===== src/rtl/mem_arb_pkg.sv =====
// Shared definitions for the memory-port arbiter.
//   - FSM state encoding for the arbiter top
//   - line / beat widths
//   - requester identifiers (m0 = dcache, m1 = icache)
//   - done_match(): selects the done strobe matching the transaction direction
package mem_arb_pkg;

  localparam int unsigned LINE_W = 128;
  localparam int unsigned BEAT_W = 32;

  localparam logic ID_DCACHE = 1'b0;
  localparam logic ID_ICACHE = 1'b1;

  typedef enum logic [1:0] {
    ST_IDLE    = 2'd0,
    ST_BUSY    = 2'd1,
    ST_RELEASE = 2'd2
  } arb_state_e;

  // A done strobe only counts when it matches the direction of the transaction.
  function automatic logic done_match(input logic is_wr, input logic rd_dn, input logic wr_dn);
    return is_wr ? wr_dn : rd_dn;
  endfunction

endpackage


===== src/rtl/rr_arb2.sv =====
// Two-input round-robin picker.
// Ports:
//   i_clk, i_reset  clock, asynchronous active-high reset
//   i_req[1:0]      request levels (bit 0 = m0, bit 1 = m1)
//   i_update        commit the current pick (pointer moves only on a contested pick)
//   o_gnt_valid     at least one request present
//   o_gnt_id        winning requester
module rr_arb2
  import mem_arb_pkg::*;
(
  input  logic       i_clk,
  input  logic       i_reset,
  input  logic [1:0] i_req,
  input  logic       i_update,
  output logic       o_gnt_valid,
  output logic       o_gnt_id
);

  // Pointer names the requester that wins the next tie.
  logic r_ptr;

  always_comb begin
    o_gnt_valid = |i_req;
    if (&i_req) begin
      o_gnt_id = r_ptr;
    end else begin
      o_gnt_id = i_req[1];
    end
  end

  always_ff @(posedge i_clk or posedge i_reset) begin
    if (i_reset) begin
      r_ptr <= ID_DCACHE;
    end else if (i_update && (&i_req)) begin
      r_ptr <= ~o_gnt_id;
    end
  end

endmodule


===== src/rtl/mem_port_arbiter.sv =====
// Shares the single backing-memory refill/writeback port between the dcache (m0)
// and the icache (m1). Round-robin grant, locked for a whole transaction and
// released on the memory's matching done pulse, followed by one RELEASE cycle.
// Ports:
//   clk, reset                    clock, asynchronous active-high reset
//   mX_req/wr/addr/wdata          requester transaction (level request)
//   mX_valid/data/rd_done/wr_done responses routed to the granted requester
//   req/wr/daddr/dirty_data       registered transaction towards memory
//   valid/data_i/rd_done/wr_done  memory responses
//   grant_id                      current/last owner
//   err                           watchdog timeout pulse
// Optional feature: define MEM_ARB_TIMEOUT_EN to enable the BUSY watchdog
// (TO_CYCLES cycles); otherwise err is tied low and BUSY waits indefinitely.
module mem_port_arbiter
  import mem_arb_pkg::*;
#(
  parameter int unsigned AW        = 20,
  parameter int unsigned NUM       = 4,
  parameter int unsigned TO_CYCLES = 256
) (
  input  logic              clk,
  input  logic              reset,
  input  logic              m0_req,
  input  logic              m0_wr,
  input  logic [AW-1:0]     m0_addr,
  input  logic [LINE_W-1:0] m0_wdata,
  output logic              m0_valid,
  output logic [BEAT_W-1:0] m0_data,
  output logic              m0_rd_done,
  output logic              m0_wr_done,
  input  logic              m1_req,
  input  logic              m1_wr,
  input  logic [AW-1:0]     m1_addr,
  input  logic [LINE_W-1:0] m1_wdata,
  output logic              m1_valid,
  output logic [BEAT_W-1:0] m1_data,
  output logic              m1_rd_done,
  output logic              m1_wr_done,
  output logic              req,
  output logic              wr,
  output logic [AW-1:0]     daddr,
  output logic [LINE_W-1:0] dirty_data,
  input  logic              valid,
  input  logic [BEAT_W-1:0] data_i,
  input  logic              rd_done,
  input  logic              wr_done,
  output logic              grant_id,
  output logic              err
);

  // Beat count is taken from rd_done; NUM only documents the line layout.
  if (NUM != 4) begin : g_num_check
    $error("mem_port_arbiter: NUM must be 4");
  end
  if (TO_CYCLES < 2) begin : g_to_check
    $error("mem_port_arbiter: TO_CYCLES must be at least 2");
  end

  arb_state_e        r_state;
  arb_state_e        w_state_next;
  logic              r_req;
  logic              r_wr;
  logic [AW-1:0]     r_daddr;
  logic [LINE_W-1:0] r_dirty;
  logic              r_grant_id;

  logic              w_gnt_valid;
  logic              w_gnt_id;
  logic              w_grant_en;
  logic              w_busy;
  logic              w_done;
  logic              w_timeout;
  logic              w_release;

  rr_arb2 u_rr_arb2 (
    .i_clk       (clk),
    .i_reset     (reset),
    .i_req       ({m1_req, m0_req}),
    .i_update    (w_grant_en),
    .o_gnt_valid (w_gnt_valid),
    .o_gnt_id    (w_gnt_id)
  );

  always_comb begin
    w_busy     = (r_state == ST_BUSY);
    w_grant_en = (r_state == ST_IDLE) && w_gnt_valid;
    w_done     = w_busy && done_match(r_wr, rd_done, wr_done);
  end

`ifdef MEM_ARB_TIMEOUT_EN
  localparam int unsigned CntW = $clog2(TO_CYCLES);

  logic [CntW-1:0] r_cnt;

  always_ff @(posedge clk or posedge reset) begin
    if (reset) begin
      r_cnt <= '0;
    end else if (w_grant_en) begin
      r_cnt <= '0;
    end else if (w_busy) begin
      r_cnt <= r_cnt + 1'b1;
    end
  end

  always_comb begin
    w_timeout = w_busy && !w_done && (r_cnt == CntW'(TO_CYCLES - 1));
  end
`else
  always_comb begin
    w_timeout = 1'b0;
  end
`endif

  always_comb begin
    w_release = w_done || w_timeout;
  end

  // State register
  always_ff @(posedge clk or posedge reset) begin
    if (reset) begin
      r_state <= ST_IDLE;
    end else begin
      r_state <= w_state_next;
    end
  end

  // Next-state logic
  always_comb begin
    w_state_next = r_state;
    unique case (r_state)
      ST_IDLE:    if (w_gnt_valid) w_state_next = ST_BUSY;
      ST_BUSY:    if (w_release) w_state_next = ST_RELEASE;
      ST_RELEASE: w_state_next = ST_IDLE;
      default:    w_state_next = ST_IDLE;
    endcase
  end

  // Memory-side transaction registers; operands stay put after release so
  // daddr/grant_id keep describing the last transaction.
  always_ff @(posedge clk or posedge reset) begin
    if (reset) begin
      r_req      <= 1'b0;
      r_wr       <= 1'b0;
      r_daddr    <= '0;
      r_dirty    <= '0;
      r_grant_id <= ID_DCACHE;
    end else if (w_grant_en) begin
      r_req      <= 1'b1;
      r_wr       <= w_gnt_id ? m1_wr : m0_wr;
      r_daddr    <= w_gnt_id ? m1_addr : m0_addr;
      r_dirty    <= w_gnt_id ? m1_wdata : m0_wdata;
      r_grant_id <= w_gnt_id;
    end else if (w_release) begin
      r_req <= 1'b0;
    end
  end

  // Outputs: response routing only while BUSY, so stray strobes are dropped.
  always_comb begin
    req        = r_req;
    wr         = r_wr;
    daddr      = r_daddr;
    dirty_data = r_dirty;
    grant_id   = r_grant_id;
    err        = w_timeout;
    m0_valid   = 1'b0;
    m0_data    = '0;
    m0_rd_done = 1'b0;
    m0_wr_done = 1'b0;
    m1_valid   = 1'b0;
    m1_data    = '0;
    m1_rd_done = 1'b0;
    m1_wr_done = 1'b0;
    if (w_busy) begin
      if (r_grant_id == ID_DCACHE) begin
        m0_valid   = valid;
        m0_data    = data_i;
        m0_rd_done = !r_wr && (rd_done || w_timeout);
        m0_wr_done = r_wr && (wr_done || w_timeout);
      end else begin
        m1_valid   = valid;
        m1_data    = data_i;
        m1_rd_done = !r_wr && (rd_done || w_timeout);
        m1_wr_done = r_wr && (wr_done || w_timeout);
      end
    end
  end

endmodule


===== config.mk =====
export PLATFORM = asap7
export DESIGN_NAME = mem_port_arbiter
export DESIGN_NICKNAME = d
export VERILOG_FILES = /design/src/rtl/mem_arb_pkg.sv /design/src/rtl/rr_arb2.sv /design/src/rtl/mem_port_arbiter.sv
export SDC_FILE = /design/constraint.sdc
export NUM_CORES = 1
export LEC_CHECK = 0
export ABC_AREA = 1
export BUFFER_PORTS_ARGS = -buffer_cell BUFx2_ASAP7_75t_R
export CORE_AREA = 1 1 18.2 18.4
export CORNER = TC
export CTS_BUF_LIST = BUFx8_ASAP7_75t_R BUFx16f_ASAP7_75t_R
export CTS_CLUSTER_SIZE = 20
export DETAILED_ROUTE_END_ITERATION = 6
export DIE_AREA = 0 0 19.2 19.4
export PLACE_DENSITY = 0.89
export RECOVER_POWER = 25
export SETUP_SLACK_MARGIN = 5.0
export SLEW_MARGIN = 20
export SYNTH_ARGS = -nofsm -noshare
export SYNTH_HDL_FRONTEND = slang
export SYNTH_SLANG_ARGS = --single-unit

===== constraint.sdc =====
# times in ps, capacitances in fF
create_clock -name clk -period 680 [get_ports clk]
set_clock_uncertainty 20 [all_clocks]
set_input_delay 102 -clock clk [delete_from_list [all_inputs] [get_ports clk]]
set_output_delay 102 -clock clk [all_outputs]
set_load 5 [all_outputs]

# After elaboration in Yosys (flattened, before gate mapping)
# Cells that the tools add are included.
[word_totals] regBits=154 input_bits=337 out_inout_bits=222 wordCells=48
[classes] eq_ne=3 mux=26 n_bitwise=1 n_reduce_logical=11
[ops] cell="two-way mux 128 bit" count=1
[ops] cell="two-way mux 32 bit" count=4
[ops] cell="two-way mux 20 bit" count=1
[ops] cell="two-way mux 1 bit" count=17
[ops] cell="logical AND 1 bit" count=5
[ops] cell="two-way mux 2 bit" count=2
[ops] cell="one-hot mux 2 bit (2 select lines)" count=1
[ops] cell="AND reduction 2 bit" count=2
[ops] cell="== test 2 x 1 -> 1 bit, second input constant" count=1
[ops] cell="zero test 2 bit" count=1
[ops] cell="!= test 2 x 1 -> 1 bit, second input constant" count=1
[ops] cell="!= test 2 bit, second input constant" count=1
[ops] cell="nonzero test 2 bit" count=1
[ops] cell="OR reduction 2 bit" count=1
[ops] cell="zero test 1 bit" count=1
[ops] cell="inverter 1 bit" count=1

# Depth between registers and ports, before layout
# Gate-level depths: netlist of the first run.
[logic_depth] depth_word=4 mapped_depth=7 ltp_nobuf=5

# Modules after synthesis
# Synthesis of the first run repeated with hierarchy kept, for this count alone.
[unflattened] cells_unflattened=1094 hier_area_um2=147.739
[modules_own_cells] mod="mem_port_arbiter" n_inst=1 cells_each=1086 area_per_inst_um2=146.689 seq_area_each_um2=57.999
[modules_own_cells] mod="rr_arb2" n_inst=1 cells_each=8 area_per_inst_um2=1.050 seq_area_each_um2=0.379

# Worst setup path after synthesis of the first run
# Ideal clock, no wire load.
[synth_path] kind="register -> output" start="register r_grant_id (netlist: grant_id)" end="output m0_data[10]" arrival_time_ps=213.1 required_ps=558.0 setup_slack_ps=344.9 path_stages_with_launch=5 path_buffers=1 cell_sequence="DFFASRHQNx1 > INVx1 > NOR2x1 > BUFx2 > AND2x2"
[synth_via] elab_chain_cells=2
[synth_lines] element="from (decl)" line="mem_port_arbiter.sv:65" rtl="logic r_grant_id;"
[synth_lines] element="from (signal assigned)" line="mem_port_arbiter.sv:152" rtl="r_grant_id <= w_gnt_id;"
[synth_lines] element="two-way mux 32 bit" line="mem_port_arbiter.sv:175" rtl="if (r_grant_id == ID_DCACHE) begin"
[synth_lines] element="two-way mux 32 bit" line="mem_port_arbiter.sv:174" rtl="if (w_busy) begin"
[synth_lines] element="to (decl)" line="mem_port_arbiter.sv:28" rtl="output logic [BEAT_W-1:0] m0_data,"
# Every way passes these cells.

==> results.txt, run 1 <==
* Outcome: finished with violations
- Violations in the final reports: max-capacitance violations, max-slew violations
- M3 Use GR: 23.1%
* # clock sinks: 154
* CTS HTree Levels: 4
- For this block, the routed nets add up to 4110 um of wire.
- Measured along the y axis, the die boundary spans 19.4 um.
- Buffers placed on the I/O ports in this run total 557.
* Post-cts repair resize count: 0
* Xor and xnor area share after synthesis: 0.115%
- Synthesis produced a netlist whose cell count is 1068.
- Clock-pin transition on the worst setup and hold timing paths: 16 ps
- Number of placed cells counting well taps: 1845
- Excluding fillers, the count of instances in the completed layout stands at 1879.
* Footprint of the flip-flops and latches: 58.4 um2
- 0 antenna diodes ended up in the layout.
- Clock root cell: BUFx8
- Least-Margin Pin Slew: 675 ps
* Die span in x: 19.2 um
- Cell Pwr Density: 11000 nW/um2
- Global routing used 8.66% of the available M4 tracks.
* Worst Path Max Fanout: 83
- Largest family of logic cells by synthesized area: compound AO/OA/AOI/OAI gates
* Max Buffers Root-to-Sink: 2
- Power share of the sequential group: 24.1%
* Number of clock buffers inserted by TritonCTS: 17
- Number of pins with negative max-slew slack in the final report: 73
- Fillcell total: 1424
- Switching Power: 1.06 mW
- Data arrives at the worst endpoint at 600 ps.
- After detailed routing, the number of remaining DRC violations is 0.
* Start-to-end type of the worst setup path: input pin to async pin
- Setup violations remaining at the end of the flow were counted as 0.
- Setup repair after global routing left no endpoint under its margin.
- Standard-cell row count: 64
- Clock power share: 14.3%
- TritonRoute pass-1 iters: 4
* Headroom to the max-slew limit: -111%
- Proportion of layout cells with a drive suffix above 1: 38.1%
- For this run, the number of Yosys warnings is 1.
* Main area contributors after synthesis: DFFASRHQNx1 (42%), OAI21x1 (25%), NAND2x1 (9.8%)
- For this design, the CTS-stage hold fixing added 0 buffers.
- The tool flagged a number of max-cap violations equal to 1.
- Dividing the synthesized area by the synthesized cell count gives 0.131 um2.
- For this run, the register share of the synthesized area comes to 41.8%.
- The detail route stage leaves a number of antenna-violating nets equal to 0.
* Minimum setup slack among reg-to-reg paths: 205 ps
- Total power for the finished layout comes to 2.14 mW.
* DP Wirelength: 3240 um
* Internal power summed over all cells: 1.08 mW
- Of the total synthesized cell area, the portion taken by AND, OR, NAND and NOR gates is 23.9%.
* Via count: 12300
* Number of DRC violations after detailed-routing iteration 0: 232
* Synth-to-Final Area Change: 39.3%
* GR Util M2: 27.9%
- Layer with the highest usage: M2
* Number of global-route vias before repair: 11700
- Grt ovf: 0
* Post-route worst setup slack: 154 ps
* WL per Instance: 2.19 um
- Number of setup buffers added after CTS: 0
- Overall track demand over capacity in global routing: 13.2%
- Data required time at the worst endpoint: 754 ps
* Kind of start point of the critical path: input pin
- Register bit count reported by yosys: 154
- Counting distinct cell types in the post-synthesis netlist gives 16.
* Pin count of the biggest net entering global routing: 118
* Final worst path period share: 77.3%
- Area inside the core boundary: 297 um2
- Placement Setup Slack: 215 ps
* Clock latency at the later pin of the worst-skew pair: 77 ps
* Shortest period the worst path allows: 526 ps
* Final core utilization: 65.5%
- Number of nets at the end of the flow: 2075
* Area taken by multi-input logic gates: 68.8 um2
- Number of placed I/O pins: 559
- Summing the areas of all compound-gate instances in the mapped netlist gives 25.3% of the synthesized area.
- Library cell with the largest summed area after synthesis: DFFASRHQNx1
- Initial Utilization: 47.0%
* Total Die Area: 372 um2
* Setup TNS: 0 ps
- TritonCTS built the clock tree.
- The analysis attributes to cell leakage a power of 135 nW.
- The first global-routing pass estimated 6260 um of wire.
* Net switching fraction of the power: 49.7%
- Endpoint kind of the worst setup timing path: async pin
- Routability-driven placement finished with a final weighted congestion of 0.655.
* Peak supply drop: 4010 uV
* Adder-cell share of the synthesized area: 0%
- F_max: 1900 MHz
- The mapped netlist covers 140 um2.
* Portion of total power attributed to combinational logic: 61.6%
* Routed via count divided by cell count: 6.57
* Post-synth top area share: 41.8%
- Hold violation count in the final report: 0
- In this run the worst hold path is classified as input pin to flip-flop.
[layer usage]
| metal | vias up | share of wire, % | wire length, um |
|---|---|---|---|
| M6 | 0 | 0 | 0 |
| M7 | - | 0 | 0 |
| M1 | 4475 | - | - |
| M2 | 6254 | 30 | 1230 |
| M5 | 0 | 8.1 | 332 |
| M4 | 365 | 20 | 802 |
| M3 | 1252 | 42 | 1740 |
[metrics by stage]
| stage | area [um2] | hold slack, ps |
|---|---|---|
| 2_1_floorplan | 146 | 35.2 |
| 3_3_place_gp | 187 | 37.8 |
| 3_5_place_dp | 187 | 40.8 |
| 4_1_cts | 194 | 23.0 |
| 5_1_grt | 194 | 21.1 |
| 6_report | 194 | 24.3 |
[cells in the mapped netlist]
library cell / count
TIEHIx1: 1
NAND2x1: 156
AND3x1: 2
AOI21x1: 2
INVx2: 1
AND2x2: 66
DFFASRHQNx1: 154
TIELOx1: 1
BUFx3: 14
BUFx4: 2
OAI21x1: 301
NOR2x1: 155
INVx1: 156
BUFx2: 55
XNOR2x2: 1
NOR2x2: 1
[path summary, 6_finish.rpt]
| kind | startpoint | endpoint | cells past startpoint |
|---|---|---|---|
| worst min-delay path | m1_wdata[76] | dirty_data[76]$_DFFE_PP0P_ | 3 |
| max in group clk | r_state[0]$_DFFE_PP0P_ | m1_rd_done | 6 |
| worst min register to register | req$_DFFE_PP0P_ | req$_DFFE_PP0P_ | 1 |
| worst max-delay path | reset | dirty_data[71]$_DFFE_PP0P_ | 3 |
| min in group asynchronous | reset | dirty_data[86]$_DFFE_PP0P_ | 2 |
| worst max register to register | r_state[1]$_DFFE_PP0P_ | dirty_data[29]$_DFFE_PP0P_ | 6 |
[critical path: stages]
cell    delay (ps)
BUFx2           16
INVx1          237
BUFx10         117
[sequential cells by signal, indices dropped and copies added (netlist names)]
| name | count |
|---|---|
| req | 1 |
| daddr | 20 |
| u_rr_arb2.r_ptr | 1 |
| wr | 1 |
| dirty_data | 128 |
| r_state | 2 |
| grant_id | 1 |
[cell usage in the layout, fill, tap and decap left out]
cell type and n:
AOI21x1 2, INVx3 2, INVx1 158, OAI21x1 301
INVx6 4, BUFx16f 16, TIELOx1 1, NOR2x2 1
AND2x2 66, BUFx2 557, BUFx10 3, BUFx24 2
NAND2x1 156, DFFASRHQNx1 154, INVx4 7, BUFx6f 5
BUFx8 1, NOR2x1 155, CKINVDCx5p33 1, AND3x1 2
BUFx3 2, TIEHIx1 154, XNOR2x2 1
[area by class of cell]
cell class	count	area share, %
multi-input combinational	684	35.4
sequential	154	30.0
timing repair buffer	569	22.1
inverter	157	3.59
tie	155	3.49
clock buffer	17	2.73
tap	128	1.92
clock inverter	15	0.757
[logic make-up after synthesis]
kind of cell,after synthesis
buf+inv,228
other cells,2
flops,154
xor+xnor,1
compound gates,303
simple gates,380
[power groups by stage]
stage | combinational, mW | clock, mW | sequential, mW
after floorplan | 1.00 | 0 | 0.518
after global placement | 1.30 | 0 | 0.519
after detailed placement | 1.31 | 0 | 0.521
after CTS | 1.31 | 0.307 | 0.516
after global routing | 1.37 | 0.316 | 0.522
final | 1.32 | 0.305 | 0.516
Power figures use the tool's default switching activity.
==> inputs of run 2 (changes only) <==
Settings changed: ABC_AREA 1 to 0, CORE_AREA 1 1 18.2 18.4 to 1 1 18.3 18.5, DIE_AREA 0 0 19.2 19.4 to 0 0 19.3 19.5, PLACE_DENSITY 0.89 to 0.85.
Clock period 680 ps to 529 ps, I/O delays scaled along.
==> results.txt, run 2 <==
- Outcome: finished with violations (unchanged)
- Violations in the final reports: max-capacitance violations, max-slew violations (unchanged)
- Antenna viol nets, final: 0 (unchanged)
* Post-synth design cell area: 131 um2 (was 140 um2)
- Number of DRC violations after detailed-routing iteration 0: 259 (was 232)
- Clock latency at the later pin of the worst-skew pair: 77 ps (about the same)
- Cell breakdown of the critical path: INVx1 -> AND3x1 -> AND2x2 -> BUFx2 (was BUFx2 -> INVx1 -> BUFx10)
- Least-Margin Pin Slew: 452 ps (was 675 ps)
- GR Layer Usage M4: 7.20% (was 8.66%)
- Port Buffer Count: 557 (unchanged)
- The via count of the first global-routing pass is 11000 (was 11700).
- Worst Setup EP: m1_data[7] (was dirty_data[71]$_DFFE_PP0P_)
* Share of async-settable or async-resettable flops after synthesis: 100% (unchanged)
* Endpoint of the worst register-to-register path: dirty_data[49]$_DFFE_PP0P_ (was dirty_data[29]$_DFFE_PP0P_)
- DRC errors left: 0 (unchanged)
* Worst min-delay path category: input pin to flip-flop (unchanged)
- Setup Viol. Count Final: 0 (unchanged)
- The critical path startpoint category is a flip-flop (was input pin).
- The post-CTS repair timing setup buffer count is 0 (unchanged).
- DP Wirelength: 3250 um (was 3240 um)
- The finished layout cell area came to 185 um2 (was 194 um2).
* CP peak stage delay: 117 ps (was 237 ps)
- Number of antenna repair diodes: 0 (unchanged)
- Pin count of the biggest net entering global routing: 72 (was 118)
- Most used standard cell by instance count after synthesis: DFFASRHQNx1 (was OAI21x1)
- Clock-pin transition on the worst setup and hold timing paths: 15 ps (was 16 ps)
* Cell Pwr Density: 14300 nW/um2 (was 11000 nW/um2)
* Initial Utilization: 43.9% (was 47.0%)
- After layout, the worst path uses 87.9% of the clock period.
* Post-DP Area: 179 um2 (was 187 um2)
- The total global routing overflow is 0 (unchanged).
* Number of nets at the end of the flow: 1933 (was 2075)
- Leading cell types by count after synthesis: DFFASRHQNx1 (154), INVx1 (153), NAND2x1 (152) (was OAI21x1 (301), INVx1 (156), NAND2x1 (156))
- The fraction of layout cells with a size suffix above 1 came to 42.4% (was 38.1%).
- Sum of buffers and inverters on the critical path: 2 (was 3)
- The final max-slew violation count is 123 (was 73).
* Total power consumption of the routed design: 2.65 mW (was 2.14 mW)
* Area taken by multi-input logic gates: 59.9 um2 (was 68.8 um2)
* Crit Reg-Reg Startpoint: u_rr_arb2.r_ptr$_DFFE_PP0P_ (was r_state[1]$_DFFE_PP0P_)
- The site row count was 64 (unchanged).
* Minimum setup slack among reg-to-reg paths: 177 ps (was 205 ps)
- The master of the slowest instance on the critical path is AND3x1 (was INVx1).
* Clock root cell: BUFx8 (unchanged)
* Sequential-to-total area share from yosys stat: 44.7% (was 41.8%)
* Layer with the highest usage: M2 (unchanged)
- The number of storage elements in the synthesis netlist came to 154 (unchanged).
- Main area contributors after synthesis: DFFASRHQNx1 (45%), AOI22x1 (17%), AOI21x1 (13%) (was DFFASRHQNx1 (42%), OAI21x1 (25%), NAND2x1 (9.8%)).
* Number of placed I/O pins: 559 (unchanged)
- RSZ-0062 raised after global routing: no (unchanged).
- The number of buffers on the longest clock path is 2 (unchanged).
- The M3 capacity usage during global routing came to 23.3% (was 23.1%).
- The setup total negative slack is 0 ps (unchanged).
- Post-synth top area share: 44.7% (was 41.8%)
* Fillcell total: 1506 (was 1424)
- Flip-flop cell with the highest count after synthesis: DFFASRHQNx1 (unchanged)
- Y dimension of the die: 19.5 um (was 19.4 um)
- The TritonCTS clock tree is built (unchanged).
- Number of cells on the worst reg-to-reg path: 5 (was 6)
- DRT Wirelength: 4040 um (was 4110 um)
* Leak: 129 nW (was 135 nW)
- The placeable core area was 298 um2 (was 297 um2).
- Source of the critical timing path: r_state[0]$_DFFE_PP0P_ (was reset)
* Count of cell types in the netlist: 17 (was 16)
- Global-route wire length before repair: 5960 um (was 6260 um)
- Placer's final routability congestion estimate: 0.659 (was 0.655)
* Stages on worst setup path: 4 (was 3)
- Library cell with the largest summed area after synthesis: DFFASRHQNx1 (unchanged)
- Die span in x: 19.3 um (was 19.2 um)
* Number of clock buffers inserted by TritonCTS: 17 (unchanged)
- Routed via count divided by cell count: 6.61 (was 6.57)
- The data required time of the worst path is 430 ps (was 754 ps).
- Shortest period the worst path allows: 465 ps
- Synth warn: 1 (unchanged)
- F_max: 2150 MHz
- The overall routing resource usage is 12.6% (was 13.2%).
* Crit-path leading delay family: simple AND/OR/NAND/NOR gates (was buffers and inverters)
- Hold violation count in the final report: 0 (unchanged)
* Most frequent standard cell in the layout excluding fill and tap cells: BUFx2 (unchanged)
* Maximum Capacitance Violations: 1 (unchanged)
- The storage element area came to 58.4 um2 (unchanged).
* Largest register FFs: 128 (unchanged)
- The M2 global-route usage was 24.2% (was 27.9%).
* Total Die Area: 376 um2 (was 372 um2)
* Signal arrival time at the worst endpoint: 366 ps (was 600 ps)
- Commonest cells after routing, fill and taps aside: BUFx2 (559), INVx1 (156), DFFASRHQNx1 (154), TIEHIx1 (154), NAND2x1 (152) (was BUFx2 (557), OAI21x1 (301), INVx1 (158))
* # clock sinks: 154 (unchanged)
* Via count: 11500 (was 12300)
* CTS HTree Levels: 4 (unchanged)
- The number of search-and-repair iterations in the first detailed-routing pass is 4 (unchanged).
* Post-cts repair resize count: 0 (unchanged)
- The number of instances in the synthesized netlist is 914 (was 1068).
- WL per Instance: 2.33 um (was 2.19 um)
- The relative area change from synthesis to final layout was 41.8% (was 39.3%).
- Headroom to the max-slew limit: -41.4% (was -111%)
- The average cell area after synthesis was 0.143 um2 (was 0.131 um2).
- The critical-path maximum fanout came to 35 (was 83).
- The capturing element type of the critical path is an output pin (was async pin).
* Peak supply drop: 3830 uV (was 4010 uV)
- The start-to-end type of the worst setup path was flip-flop to output pin (was input pin to async pin).
- Hold buffer count at cts: 0 (unchanged)
run 2: changes by cell type in the layout (fill, tap and decap cells not counted), moves of 3 or more:
cell / previous run / this run
OAI21x1: 301 / 3
NOR2x1: 155 / 0
AOI22x1: 0 / 149
AOI21x1: 2 / 149
BUFx3: 2 / 18
INVx4: 7 / 1
AND2x2: 66 / 70
AND3x1: 2 / 6
NAND2x1: 156 / 152
INVx2: 0 / 3
INVx5: 0 / 3
INVx6: 4 / 1
run 2: how the worst min path moves through the flow:
stage / start / end / slack, ps / depth (start not counted)
floorplan: req$_DFFE_PP0P_ / req$_DFFE_PP0P_ / 35 / 1
finish: m1_wdata[76] / dirty_data[76]$_DFFE_PP0P_ / 4 / 3
global route: m0_wdata[76] / dirty_data[76]$_DFFE_PP0P_ / 0.3 / 3
CTS: m0_wdata[86] / dirty_data[86]$_DFFE_PP0P_ / 2 / 3
detailed placement: dirty_data[86]$_DFFE_PP0P_ / dirty_data[86]$_DFFE_PP0P_ / 37 / 1
global placement: dirty_data[113]$_DFFE_PP0P_ / dirty_data[113]$_DFFE_PP0P_ / 36 / 1
run 2: logic make-up after synthesis:
| group | Yosys count | synth area share [%] |
|---|---|---|
| XOR/XNOR | 1 | 0.123 |
| other | 2 | 0.0669 |
| buffers and inverters | 225 | 9.44 |
| AO/OA/AOI/OAI | 303 | 30.3 |
| flip-flops | 154 | 44.7 |
| AND/OR/NAND/NOR | 229 | 15.4 |
run 2: power by group:
group / internal, mW / switching, mW / leakage [nW]
combinational: 0.508 / 0.978 / 90.1
clock: 0.235 / 0.156 / 9.92
sequential: 0.629 / 0.139 / 28.7
run 2: layout make-up:
type | count | area share (%)
clock buffers | 19 | 3.05
clock inverters | 13 | 0.519
inverters | 153 | 3.61
multi-input cells | 533 | 32.3
flip-flops and latches | 154 | 31.5
well taps | 128 | 2.01
tie cells | 155 | 3.66
repair buffers | 582 | 23.3
run 2: worst reg2reg max path, stage delays in order (launching register included):
cell and delay (ps):
DFFASRHQNx1 64, NAND2x1 26, AND2x4 70, BUFx6f 84, AOI21x1 43, AOI22x1 18
run 2: layer usage:
layer / part of all wire (%) / routed length (um) / up-vias
M4: 17 / 673 / 329
M2: 28 / 1140 / 5935
M1: - / - / 4195
M7: 0 / 0 / -
M3: 44 / 1800 / 1027
M5: 11 / 435 / 2
M6: 0 / 0 / 0
run 2: per-stage QoR:
step	utilization, %	setup slack [ps]	hold slack [ps]	cells
final	62.2	64.0	4.31	1737
after global routing	62.2	52.3	0.317	1737
after CTS	62.3	65.4	2.36	1737
after detailed placement	60.1	150	36.8	1705
after global placement	60.1	159	36.4	1705
after floorplan	-	11.6	35.2	1067
==> inputs of run 3 (changes only) <==
Settings changed: MAX_ROUTING_LAYER set to M5, PLACE_DENSITY 0.85 to 0.86, SYNTH_HIERARCHICAL set to 1, SYNTH_MINIMUM_KEEP_SIZE set to 0.
==> results.txt, run 3 <==
- Number of placed cells counting well taps: 1850 (was 1705)
- The worst hold slack was 13.8 ps (was 4.31 ps).
- The final non-filler cell total was 1881 (was 1737).
- Post-synth design cell area: 133 um2 (was 131 um2)
- The pin count of the biggest net entering global routing is 151 (was 72).
- Number of placed I/O pins: 559 (unchanged)
- Switching Power: 1.17 mW (was 1.27 mW)
* Commonest cells after routing, fill and taps aside: BUFx2 (560), INVx1 (305), DFFASRHQNx1 (154), TIEHIx1 (154) (was BUFx2 (559), INVx1 (156), DFFASRHQNx1 (154), TIEHIx1 (154), NAND2x1 (152))
- The initial cell density of the core was 44.8% (was 43.9%).
* Proportion of layout cells with a drive suffix above 1: 47.1% (was 42.4%)
- Data required time at the worst endpoint: 600 ps (was 430 ps)
* Number of pins with negative max-slew slack in the final report: 73 (was 123)
- Endpoint kind of the worst setup timing path: async pin (was output pin)
- Portion of total power attributed to combinational logic: 55.1% (was 56.2%)
- The switching share of total power is 45.7% (was 48.1%).
- The net count of the finished layout was 2082 (was 1933).
* Grt ovf: 0 (unchanged)
- The total via count after detailed routing was 12000 (was 11500).
* Setup Viol. Count Final: 0 (unchanged)
- Sum of buffers and inverters on the critical path: 4 (was 2)
- Avg Synthesized Cell Area: 0.125 um2 (was 0.143 um2)
* Clock root cell: BUFx8 (unchanged)
- The first-pass GRT wire length is 5880 um (was 5960 um).
- The number of endpoints with negative hold slack in the final report came to 0 (unchanged).
- The total power divided by cell area is 13600 nW/um2 (was 14300 nW/um2).
- Routed via count divided by cell count: 6.37 (was 6.61)
- The H-tree depth is 4 (unchanged).
- Post-route cell area: 188 um2 (was 185 um2)
* Port Buffer Count: 557 (unchanged)
* Leak: 139 nW (was 129 nW)
- Clock tree from TritonCTS: built (unchanged)
- The async set-reset flop share out of synthesis came to 100% (unchanged).
- The placeable core area was 298 um2 (unchanged).
* Synth-to-Final Area Change: 40.8% (was 41.8%)
* Largest register FFs: 128 (unchanged)
* WL per Instance: 2.09 um (was 2.33 um)
- The via count of the first global-routing pass is 11300 (was 11000).
- The start-to-end type of the worst setup path is input pin to async pin (was flip-flop to output pin).
- The distinct cell type count of the synthesized netlist was 20 (was 17).
- Post-synth top area share: 43.8% (was 44.7%)
- The time the worst path needs with I/O delays and setup came to 459 ps (was 465 ps).
- Crit-path leading delay family: buffers and inverters (was simple AND/OR/NAND/NOR gates)
- The number of warnings printed during yosys synthesis was 33 (was 1).
- The number of max-cap violations was 1 (unchanged).
- Library cell with the largest summed area after synthesis: DFFASRHQNx1 (unchanged)
* Total power consumption of the routed design: 2.56 mW (was 2.65 mW)
* Most used standard cell by instance count after synthesis: INVx1 (was DFFASRHQNx1)
- The die extent in y was 19.5 um (unchanged).
- Signal arrival time at the worst endpoint: 530 ps (was 366 ps)
* Number of setup buffers added after CTS: 0 (unchanged)
- Internal power summed over all cells: 1.39 mW (was 1.37 mW)
* Most Frequent Cell on Critical Path: BUFx2
* Total Die Area: 376 um2 (unchanged)
- Antenna viol nets, final: 0 (unchanged)
* Number of DRC violations after detailed-routing iteration 0: 273 (was 259)
- The type of the tightest min-delay check is input pin to async pin (was input pin to flip-flop).
- Die span in x: 19.3 um (unchanged)
- Leading cell types by count after synthesis: INVx1 (305), DFFASRHQNx1 (154), AOI21x1 (151), NAND2x1 (151), OA211x2 (150) (was DFFASRHQNx1 (154), INVx1 (153), NAND2x1 (152))
- Cell breakdown of the critical path: BUFx2 -> BUFx2 -> INVx1 -> BUFx6f (was INVx1 -> AND3x1 -> AND2x2 -> BUFx2)
* Number of antenna repair diodes: 0 (unchanged)
- RSZ-0062 raised after global routing: no (unchanged).
- The clock network latency to the later pin of the worst-skew pair came to 78 ps (was 77 ps).
- Most frequent standard cell in the layout excluding fill and tap cells: BUFx2 (unchanged)
* Main area contributors after synthesis: DFFASRHQNx1 (44%), AOI21x1 (13%), OA211x2 (13%) (was DFFASRHQNx1 (45%), AOI22x1 (17%), AOI21x1 (13%))
* DP Wirelength: 3180 um (was 3250 um)
- The routability congestion estimate came to 0.673 (was 0.659).
- Number of clock buffers inserted by TritonCTS: 17 (unchanged)
- Clock-pin transition on the worst setup and hold timing paths: 13 ps (was 15 ps)
- The setup total negative slack came to 0 ps (unchanged).
- Cell at the slowest stage of the critical path: INVx1 (was AND3x1)
- The number of search-and-repair iterations in the first detailed-routing pass was 4 (unchanged).
* Flip-flop cell with the highest count after synthesis: DFFASRHQNx1 (unchanged)
- The part of the total power dissipated in sequential elements was 30.4% (was 29.0%).
* Final worst path period share: 86.8% (was 87.9%)
- The critical path startpoint category is an input pin (was flip-flop).
* Least-Margin Pin Slew: 654 ps (was 452 ps)
- Clock power share: 14.5% (was 14.8%)
- The site row count is 64 (unchanged).
- F_max: 2180 MHz (was 2150 MHz)
- The relative max-transition margin was -104% (was -41.4%).
* Violations in the final reports: max-capacitance violations, max-slew violations (unchanged)
- The part of the Yosys area used for sequential elements is 43.8% (was 44.7%).
* Max Buffers Root-to-Sink: 2 (unchanged)
- Outcome: finished with violations (unchanged).
- The sum of routed wire length over all layers is 3940 um (was 4040 um).
- The cell area reported after detailed placement is 181 um2 (was 179 um2).
- Worst Path Max Fanout: 72 (was 35)
* DRC errors left: 0 (unchanged)
* # clock sinks: 154 (unchanged)
- Register bit count reported by yosys: 154 (unchanged)
- The number of instances in the synthesized netlist is 1071 (was 914).
- The maximum vdd drop is 3940 uV (was 3830 uV).
* CP peak stage delay: 239 ps (was 117 ps)
- The overall routing resource usage came to 16.0% (was 12.6%).
-- run 3: cell count changes after synthesis, moves of 4 or more --
cell     delta
AND2x2      -4
INVx1     +152
BUFx3      -13
AOI22x1   -149
BUFx2      +15
OA211x2   +150
-- run 3: kinds of logic (layout without fill, tap and decap cells) --
logic type,after synthesis,in the layout,synth area share [%]
AOI/OAI and AO/OA,304,304,26.6
xor gates and xnor gates,1,1,0.131
other,3,155,0.0984
DFF,154,154,43.8
buffers and inverters,380,910,14.3
and+or+nand+nor,229,229,15.2
-- run 3: stage by stage --
step,util (%),setup WS [ps]
final,63.1,69.8
after global routing,63.1,45.7
after CTS,62.8,85.3
after detailed placement,60.7,137
after global placement,60.7,141
after floorplan,-,14.5
-- run 3: worst min-delay path, stage by stage --
cell	delay (ps)
BUFx2	16
BUFx2	18
BUFx2	18
INVx1	8
-- run 3: layout make-up --
class                      instances  area, um2
clock buffer                      18       5.48
tie                              155       6.78
fill                            1481        110
sequential                       154       58.4
inverter                         306       13.4
clock inverter                     9      0.656
timing repair buffer             577       43.5
multi-input combinational        534       55.9
tap                              128       3.73
-- run 3: worst paths after layout --
| kind | cells past startpoint | from | endpoint | slack, ps |
|---|---|---|---|---|
| max in group clk | 5 | r_state[0]$_DFFE_PP0P_ | m0_data[31] | 88 |
| min reg2reg | 1 | dirty_data[37]$_DFFE_PP0P_ | dirty_data[37]$_DFFE_PP0P_ | 37 |
| max | 4 | reset | dirty_data[46]$_DFFE_PP0P_ | 70 |
| min | 4 | reset | u_rr_arb2/r_ptr$_DFFE_PP0P_ | 14 |
| max reg2reg | 5 | r_state[1]$_DFFE_PP0P_ | dirty_data[13]$_DFFE_PP0P_ | 151 |
| min in group clk | 4 | rd_done | r_state[0]$_DFFE_PP0P_ | 17 |
-- run 3: power groups by stage --
stage / registers (mW) / logic, mW / clock network (mW)
finish: 0.777 / 1.41 / 0.371
global route: 0.788 / 1.46 / 0.386
CTS: 0.776 / 1.40 / 0.375
detailed placement: 0.782 / 1.40 / 0
global placement: 0.780 / 1.38 / 0
floorplan: 0.759 / 1.06 / 0
-- run 3: routing by layer --
layer | global-route usage (%) | wire length [um] | vias to the layer above | part of all wire [%]
M7 | - | 0 | - | 0
M6 | - | 0 | 0 | 0
M5 | 6.42 | 347 | 0 | 8.8
M4 | 5.32 | 585 | 319 | 15
M3 | 23.6 | 1800 | 1116 | 46
M2 | 25.4 | 1210 | 6064 | 31
M1 | - | - | 4490 | -
-- run 3: repair_timing --
action                                 CTS  global route
hold buffers                             2             0
endpoints found under the hold margin    1             0
resized for setup                        0             0
